`src/rtl/fifo_rd_ctrl.sv`:
```
// fifo_rd_ctrl: read-side controller of an asynchronous FIFO.
// Brings the Gray-coded write pointer into the read clock domain through a
// flop chain. Keeps the binary and Gray read pointers, and registers the
// empty flag and the occupancy seen from the read side.
module fifo_rd_ctrl #(
  parameter int ADDR_W      = 4,
  parameter int SYNC_STAGES = 2
) (
  input  logic              clk,
  input  logic              rst,
  input  logic [ADDR_W:0]   wptr_gray_async,
  input  logic              rd_ready,
  output logic              rd_valid,
  output logic [ADDR_W-1:0] raddr,
  output logic [ADDR_W:0]   rptr_gray,
  output logic [ADDR_W:0]   rd_count
);

  function automatic logic [ADDR_W:0] bin2gray(input logic [ADDR_W:0] b);
    return b ^ (b >> 1);
  endfunction

  // Bit i of the binary value is the XOR of Gray bits ADDR_W down to i.
  function automatic logic [ADDR_W:0] gray2bin(input logic [ADDR_W:0] g);
    logic [ADDR_W:0] b;
    b[ADDR_W] = g[ADDR_W];
    for (int i = ADDR_W - 1; i >= 0; i--) begin
      b[i] = b[i+1] ^ g[i];
    end
    return b;
  endfunction

  logic [SYNC_STAGES-1:0][ADDR_W:0] r_wq;
  logic [ADDR_W:0]                  r_rbin;
  logic [ADDR_W:0]                  r_rptr_gray;
  logic [ADDR_W:0]                  r_count;
  logic                             r_empty;

  logic [ADDR_W:0]                  w_wq;
  logic [ADDR_W:0]                  w_wbin;
  logic                             w_pop;
  logic [ADDR_W:0]                  w_rbin_next;

  // Synchronizer: plain flop chain, nothing between the stages.
  always_ff @(posedge clk or posedge rst) begin
    if (rst) begin
      r_wq <= '0;
    end else begin
      r_wq[0] <= wptr_gray_async;
      for (int s = 1; s < SYNC_STAGES; s++) begin
        r_wq[s] <= r_wq[s-1];
      end
    end
  end

  assign w_wq   = r_wq[SYNC_STAGES-1];
  assign w_wbin = gray2bin(w_wq);

  // A ready held while the FIFO is empty never advances the pointer.
  assign w_pop       = ~r_empty & rd_ready;
  assign w_rbin_next = r_rbin + {{ADDR_W{1'b0}}, w_pop};

  // Read pointer, Gray copy, empty flag and occupancy all update from rbin_next
  // on the same edge. A pop and a newly arrived write pointer are therefore
  // both accounted for in one cycle.
  always_ff @(posedge clk or posedge rst) begin
    if (rst) begin
      r_rbin      <= '0;
      r_rptr_gray <= '0;
      r_count     <= '0;
      r_empty     <= 1'b1;
    end else begin
      r_rbin      <= w_rbin_next;
      r_rptr_gray <= bin2gray(w_rbin_next);
      r_count     <= w_wbin - w_rbin_next;
      r_empty     <= (bin2gray(w_rbin_next) == w_wq);
    end
  end

  assign rd_valid  = ~r_empty;
  assign raddr     = r_rbin[ADDR_W-1:0];
  assign rptr_gray = r_rptr_gray;
  assign rd_count  = r_count;

endmodule

```
`config.mk`:
```
export PLATFORM = ihp-sg13g2
export DESIGN_NAME = fifo_rd_ctrl
export DESIGN_NICKNAME = d
export VERILOG_FILES = /design/src/rtl/fifo_rd_ctrl.sv
export SDC_FILE = /design/constraint.sdc
export NUM_CORES = 1
export LEC_CHECK = 0
export ABC_CLOCK_PERIOD_IN_PS = 2120
export BUFFER_PORTS_ARGS = -buffer_cell sg13g2_buf_2
export CAP_MARGIN = 20
export CORE_ASPECT_RATIO = 1.1
export CORE_MARGIN = 25
export CORE_UTILIZATION = 30
export DETAILED_ROUTE_END_ITERATION = 16
export HOLD_SLACK_MARGIN = 0.05
export PLACE_DENSITY_LB_ADDON = 0.1
export SETUP_SLACK_MARGIN = 0.5
export SYNTH_ARGS = -nofsm -noshare
export SYNTH_HDL_FRONTEND = slang
export SYNTH_SLANG_ARGS = --single-unit
export TNS_END_PERCENT = 1
```
`constraint.sdc`:
```
create_clock -name clk -period 2.12 [get_ports clk]
set_input_delay 0.53 -clock clk [delete_from_list [all_inputs] [get_ports clk]]
set_output_delay 0.53 -clock clk [all_outputs]
set_load 0.01 [all_outputs]
```
# --- Word level (Yosys, flattened, before mapping) ---
# Cells that the tools add are included.
totals:
  out_inout_bits: 15
  regBits: 26
op_classes:
  addsub: 2
  eq_ne: 1
  n_bitwise: 7
ops:
  columns: ["operator", "count"]
  rows:
  - ["adder 5 x 1 -> 5 bit", 1]
  - ["== test 5 bit", 1]
  - ["subtractor 5 bit", 1]
  - ["XOR 5 x 4 -> 5 bit", 1]
  - ["XOR 1 bit", 4]
  - ["bitwise AND 1 bit", 1]
  - ["NOT 1 bit", 1]

# --- Longest topological paths before layout ---
# Gate-level depths: netlist of run 1.
logic_depth:
  word_depth: 5
  ltp_mapped: 9
  depth_no_buf: 7

# --- Least setup slack after synthesis of run 1 ---
# Ideal clock, no wire load.
synth_path:
  path_type: "input -> register"
  from: "input rd_ready"
  to: "register r_count[4], in the netlist rd_count[4]"
  path_stages: 8
  setup_ps: 129
  t_required_ps: 1991
  setup_slack_ps: 417
  arrival_time_ps: 1573
  path_cell_list: "and2_2 -> buf_8 -> xnor2_1 -> a21oi_2 -> o21ai_1 -> a221oi_1 -> a221oi_1 -> xnor2_1"
synth_between:
  elab_chain_cells: 3
synth_rtl:
  columns: ["item", "line", "rtl"]
  rows:
  - ["start, declared", "12", "input logic rd_ready,"]
  - ["bitwise AND 1 bit", "60", "assign w_pop = ~r_empty & rd_ready;"]
  - ["adder 5 x 1 -> 5 bit", "61", "assign w_rbin_next = r_rbin + {{ADDR_W{1'b0}}, w_pop};"]
  - ["net w_rbin_next[0]", "42", "logic [ADDR_W:0] w_rbin_next;"]
  - ["subtractor 5 bit", "75", "r_count <= w_wbin - w_rbin_next;"]
  - ["end signal, assigned", "75", null]
  - ["end, declared", "36", "logic [ADDR_W:0] r_count;"]
# The timed path passes the listed nets, and every way through them passes these cells.

# --- Worst setup path in the final report of run 1 ---
layout_path:
  from: "register r_wq, in the netlist w_wq[0]"
  to: "register r_count[4], in the netlist rd_count[4]"
layout_between:
  elab_chain_cells: 2
layout_rtl:
  columns: ["item", "line", "rtl"]
  rows:
  - ["start, declared", "33", "logic [SYNC_STAGES-1:0][ADDR_W:0] r_wq;"]
  - ["start signal, assigned by index", "51", "r_wq[s] <= r_wq[s-1];"]
  - ["XOR 1 bit", "28", "b[i] = b[i+1] ^ g[i];"]
  - ["subtractor 5 bit", "75", null]
# No other way between the ends.

==> flow_summary.yaml, run 1 <==
synth:
  yosysWarnings: 1
  synth_top_cell_by_area: "dfrbpq_1"
  syn_avg_cell_area_um2: 18.21
  synth_top_area_share: 0.5133
  synthCells: 131
  netlist_area_um2: 2386
  synthTopCellsByArea: "dfrbpq_1 (51%), xnor2_1 (11%), a221oi_1 (3.7%)"
  synth.distinct_cells: 28
  ys_seq_area_frac: 0.5133
  ys.flop_type: "dfrbpq_1"
  ys_seq_elements: 25
  syn-num-nets: 139
pwr:
  intPower_mw: 1.290
  clockPowerShare: 0.106
  pwr_density_cell_nw_per_um2: 692.2
  p_leak_nw: 323.3
  swShare: 0.3079
  combinationalPowerShare: 0.412
  seq_power_share: 0.482
  vdd_drop_max_uv: 4839
  switching_power_mw: 0.5739
outcome:
  status: "finished clean"
sta:
  tns_ns: 0
  worst_pin_slew_ns: 0.2534
  setup_viol: 0
  fin_ws_ns: 0.5846
  period_share: 0.7242
  max_freq_ghz: 0.6513
  finalCriticalPeriod_ns: 1.535
  final.setup_skew_ns: 0.008479
  rsz0062_at_grt: "yes"
  drv_slew: 0
  final_hold_viol_count: 0
  max_slew_margin: 0.8989
  drv_fanout: 0
detailed_routing:
  drt_iter0_markers: 73
  wl_metal2_mm: 2.235
  wl_metal4_um: 52
  drc: 0
  wl_per_cell_um: 25.27
  drtPass1Iterations: 4
  drtAntennaViolNets: 0
  dr.max_layer_used: "Metal4"
  avgViaCountPerCell: 6.095
  route.vias.total: 1030
  wl_mm: 4.270
  dr_wl_metal3_mm: 1.982
layout:
  antenna_cells: 0
  fin_nets: 176
  final_common_cell: "dfrbpq_1"
  syn_to_final_growth_pct: 12.85
  drive_above_1_share: 0.2012
  final_cell_mix: "dfrbpq_1 (25), buf_2 (24), xnor2_1 (18)"
setup_path:
  crit_path_max_fanout: 6
  endpoint_kind: "register"
  worstPathRequired_ns: 2.19
  path_class: "reg2reg"
  critPathLaunchType: "register"
  worstPathArrival_ns: 1.60
floorplan:
  dieWidth_um: 135.0
  pin_count: 23
  num_rows: 24
  tap_cells: 0
  dieHeight_um: 143.5
  die-area_um2: 19380
  initial_utilization: 0.3113
  core_um2: 7664
hold_path:
  hold_class: "reg2reg"
global_routing:
  grt_pass1_wl_mm: 6.688
  grt_overflow: 0
  grt_start_max_net_pins: 9
  grt_util_all_layers: 0.03292
  grt_pass1_vias: 1049
  antenna_found_initial: 0
clock_network:
  clk_pin_slew_ns: 0.05
  root_buffer: "buf_4"
  clk_path_buf_depth: 2
  cts.sinks: 25
  cts_tree: "built"
  cts_buffers: 5
  cts.htree.levels: 2
  ctsHoldBuffers: 0
  clk_latency_ns: 0.20
job:
  cap_violations: 0
placement:
  gp_congestion: 0.4852
  portBuffers: 22
  pre_cts_slack_ns: 0.3692
  hpwl_mm: 3.376
[layout make-up]
type / instances / area [um^2]
Inverter: 9 / 61.69
Clock inverter: 3 / 16.33
Multi-Input combinational cell: 89 / 997.9
Fill cell: 499 / 4971
Clock buffer: 5 / 72.58
Timing Repair Buffer: 38 / 319.3
Sequential cell: 25 / 1225
[repair_timing]
item                       CTS  global route
resized for setup            0             3
setup buffers                0             2
setup endpoints to repair    0             3
[kinds of logic after synthesis]
group | after synthesis | share of synthesized area
XOR/XNOR | 23 | 0.1399
AO/OA/AOI/OAI | 24 | 0.1125
AND/OR/NAND/NOR | 40 | 0.1483
buffers and inverters | 17 | 0.06997
multiplexers | 2 | 0.01597
flip-flops | 25 | 0.5133
[path summary, 6_finish.rpt]
check	startpoint	endpoint	slack [ns]	cells after the start
max in group asynchronous	rst	rptr_gray[3]	0.99	4
worst max-delay path	w_wq[0]	rd_count[4]	0.58	8
min in group asynchronous	rst	r_empty	0.59	2
worst min-delay path	r_wq[3]	w_wq[3]	0.20	0
worst max register to register	w_wq[0]	rd_count[4]	0.58	8
worst min register to register	r_wq[3]	w_wq[3]	0.20	0
[routing by layer]
| metal | vias up | GRT usage |
|---|---|---|
| Metal1 | 543 | - |
| Metal3 | 17 | 0.05370 |
| Metal2 | 470 | 0.08116 |
| Metal4 | 0 | 0 |
| Metal5 | - | 0 |
[Yosys cell counts, types with 4 or more instances]
library cell,instances
nor2_1,11
inv_1,8
nor3_1,4
xor2_1,5
nand2_1,6
o21ai_1,9
nand3_1,6
xnor2_1,18
a221oi_1,6
buf_1,4
dfrbpq_1,25
nor2b_1,4
[power by group through the flow]
stage / clock (mW) / combinational (mW) / sequential [mW]
floorplan: 0 / 0.526 / 0.925
global placement: 0 / 0.758 / 0.907
detailed placement: 0 / 0.770 / 0.907
CTS: 0.208 / 0.773 / 0.899
global route: 0.231 / 0.867 / 0.911
finish: 0.198 / 0.768 / 0.898
[per-stage QoR]
step | area, um^2 | power (mW) | hold WS, ns | utilization | instances
after floorplan | 2386 | 1.450 | 0.1836 | - | 131
after global placement | 2582 | 1.664 | 0.1845 | 0.3369 | 159
after detailed placement | 2582 | 1.677 | 0.1842 | 0.3369 | 159
after CTS | 2671 | 1.881 | 0.1970 | 0.3485 | 167
after global routing | 2693 | 2.008 | 0.2035 | 0.3513 | 169
final | 2693 | 1.864 | 0.1963 | 0.3513 | 169
[sequential cells by signal, summed over array words and instances (netlist names)]
signal,count
rd_count,5
r_empty,1
r_rbin,5
rptr_gray,4
w_wq,5
r_wq,5
[critical path, cell delays in order (launching register included)]
cell      delay, ns
dfrbpq_1       0.23
buf_2          0.12
and2_1         0.12
or3_1          0.17
a221oi_1       0.24
nor2_2         0.09
or3_1          0.16
a221oi_1       0.16
xnor2_1        0.12
(Power assumes the default switching activity.)
==> inputs of run 2 (changes only) <==
--- a/config.mk
+++ b/config.mk
@@ -5,7 +5,7 @@
 export SDC_FILE = /design/constraint.sdc
 export NUM_CORES = 1
 export LEC_CHECK = 0
-export ABC_CLOCK_PERIOD_IN_PS = 2120
+export ABC_CLOCK_PERIOD_IN_PS = 1400
 export BUFFER_PORTS_ARGS = -buffer_cell sg13g2_buf_2
 export CAP_MARGIN = 20
 export CORE_ASPECT_RATIO = 1.1
==> constraint.sdc (replaced) <==
create_clock -name clk -period 1.4 [get_ports clk]
set_input_delay 0.35 -clock clk [delete_from_list [all_inputs] [get_ports clk]]
set_output_delay 0.35 -clock clk [all_outputs]
set_load 0.01 [all_outputs]
==> run 2 against run 1 <==
Die area unchanged. Final area grew 7.9%. Sequential cell count stayed put. Non-clock buffer count rose by 20. Sequential share of layout area decreased by 2.9 points. Power is 59% higher. Clock skew hardly changed. Global-route usage about the same. Via count rose by 2.2%. Final cell count increased by 12%. Clock power rose by 47%. Critical path depth rose by 1. Largest power group unchanged.
==> flow_summary.yaml, run 2 (same netlist as run 1, synthesis figures left out) <==
sta:
  period_share: 0.9525
  rsz0062_at_grt: "yes"
  final.setup_skew_ns: 0.008707
  final_hold_viol_count: 0
  max_freq_ghz: 0.7499
  drv_fanout: 0
  drv_slew: 0
  worst_pin_slew_ns: 0.2308
  setup_viol: 0
  max_slew_margin: 0.9080
  finalCriticalPeriod_ns: 1.334
pwr:
  pwr_density_cell_nw_per_um2: 1020
  p_leak_nw: 309.2
  clockPowerShare: 0.098
  switching_power_mw: 0.8914
  seq_power_share: 0.477
  swShare: 0.3010
  combinationalPowerShare: 0.425
  intPower_mw: 2.070
  vdd_drop_max_uv: 4955
  total_power_mw: 2.962
layout:
  nFillCells: 508
  syn_to_final_growth_pct: 21.75
  fin_area_um2: 2905
  final_cell_mix: "buf_2 (31), buf_1 (24), dfrbpq_1 (19)"
  final_common_cell: "buf_2"
  fin_nets: 196
  antenna_cells: 0
  drive_above_1_share: 0.2646
  fin_cells: 189
setup_path:
  endpoint_kind: "register"
  worstPathArrival_ns: 1.40
  r2r_start: "w_wq[4]"
  r2r_slack_ns: 0.07
  critPathLaunchType: "register"
  crit_path_max_fanout: 3
  critPathLaunch: "w_wq[4]"
  path_class: "reg2reg"
  worstPathRequired_ns: 1.47
detailed_routing:
  avgViaCountPerCell: 5.571
  drtAntennaViolNets: 0
  drt_iter0_markers: 68
  drc: 0
  wl_mm: 4.331
  route.vias.total: 1053
  wl_per_cell_um: 22.92
  drtPass1Iterations: 4
global_routing:
  grt_overflow: 0
  grt_pass1_wl_mm: 6.724
  grt_util_all_layers: 0.03245
  grt_start_max_net_pins: 9
  grt_pass1_vias: 1055
  antenna_found_initial: 0
floorplan:
  dieWidth_um: 135.0
  die-area_um2: 19380
  pin_count: 23
  core_um2: 7664
  tap_cells: 0
  initial_utilization: 0.3113
  num_rows: 24
  dieHeight_um: 143.5
clock_network:
  ctsHoldBuffers: 0
  clk_latency_ns: 0.19
  cts_buffers: 5
  clk_pin_slew_ns: 0.05
  cts.sinks: 25
  cts.htree.levels: 2
  clk_path_buf_depth: 2
  cts_tree: "built"
  root_buffer: "buf_4"
placement:
  post_dp_cell_area_um2: 2689
  hpwl_mm: 3.395
  gp_congestion: 0.4851
  dp_cells: 173
  portBuffers: 22
outcome:
  status: "finished clean"
job:
  cap_violations: 0
hold_path:
  hold_path_startpoint: "r_wq[4]"
  hold_class: "reg2reg"
## run 2: worst paths after layout
| path | to | depth (start not counted) |
|---|---|---|
| worst min-delay path | w_wq[4] | 0 |
| worst max-delay path | rd_count[4] | 9 |
| worst min register to register | w_wq[4] | 0 |
| max in group asynchronous | rd_count[4] | 3 |
| min in group asynchronous | r_rbin[0] | 2 |
| worst max register to register | rd_count[4] | 9 |
## run 2: what timing repair did
item | 4_1_cts | 5_1_grt
setup buffers | 6 | 2
gates resized for setup | 3 | 16
setup endpoints to repair | 18 | 18
pin swaps | 6 | 7
## run 2: per-layer routing
metal | track usage | up-vias | part of all wire | wire length (um)
Metal1 | - | 583 | - | -
Metal2 | 0.07872 | 456 | 0.53 | 2292
Metal3 | 0.05388 | 14 | 0.45 | 1961
Metal4 | 0 | 0 | 0.018 | 77
Metal5 | 0 | - | 0 | 0
## run 2: power by group through the flow
stage,Clock [mW],Combinational (mW),Sequential [mW]
after floorplan,0,0.796,1.40
after global placement,0,1.17,1.41
after detailed placement,0,1.18,1.41
after CTS,0.306,1.21,1.40
after global routing,0.335,1.39,1.43
final,0.291,1.26,1.41
## run 2: worst max-delay path, stage by stage (launching register included)
cell      delay (ns)
dfrbpq_1        0.19
xnor2_1         0.11
xor2_1          0.17
buf_1           0.10
nand2_1         0.06
a221oi_1        0.18
buf_1           0.11
nor4_1          0.04
a221oi_1        0.12
xnor2_1         0.12
## run 2: layout make-up
class / instances / area, um^2 / area share
clock buffers: 5 / 72.58 / 0.02498
multi-input cells: 89 / 1002 / 0.3448
flip-flops and latches: 25 / 1236 / 0.4254
inverters: 9 / 61.69 / 0.02124
clock inverters: 3 / 16.33 / 0.005621
repair buffers: 58 / 517.1 / 0.1780
## run 2: through the flow
stage	setup TNS [ns]	utilization	worst slack, ns	hold WS, ns
2_1_floorplan	-0.1759	-	-0.1226	0.1836
3_3_place_gp	-0.2252	0.3509	-0.1040	0.1856
3_5_place_dp	-0.2669	0.3509	-0.1165	0.1842
4_1_cts	0	0.3688	0.07556	0.1967
5_1_grt	-0.05578	0.3790	-0.04274	0.2002
6_report	0	0.3790	0.06650	0.1958
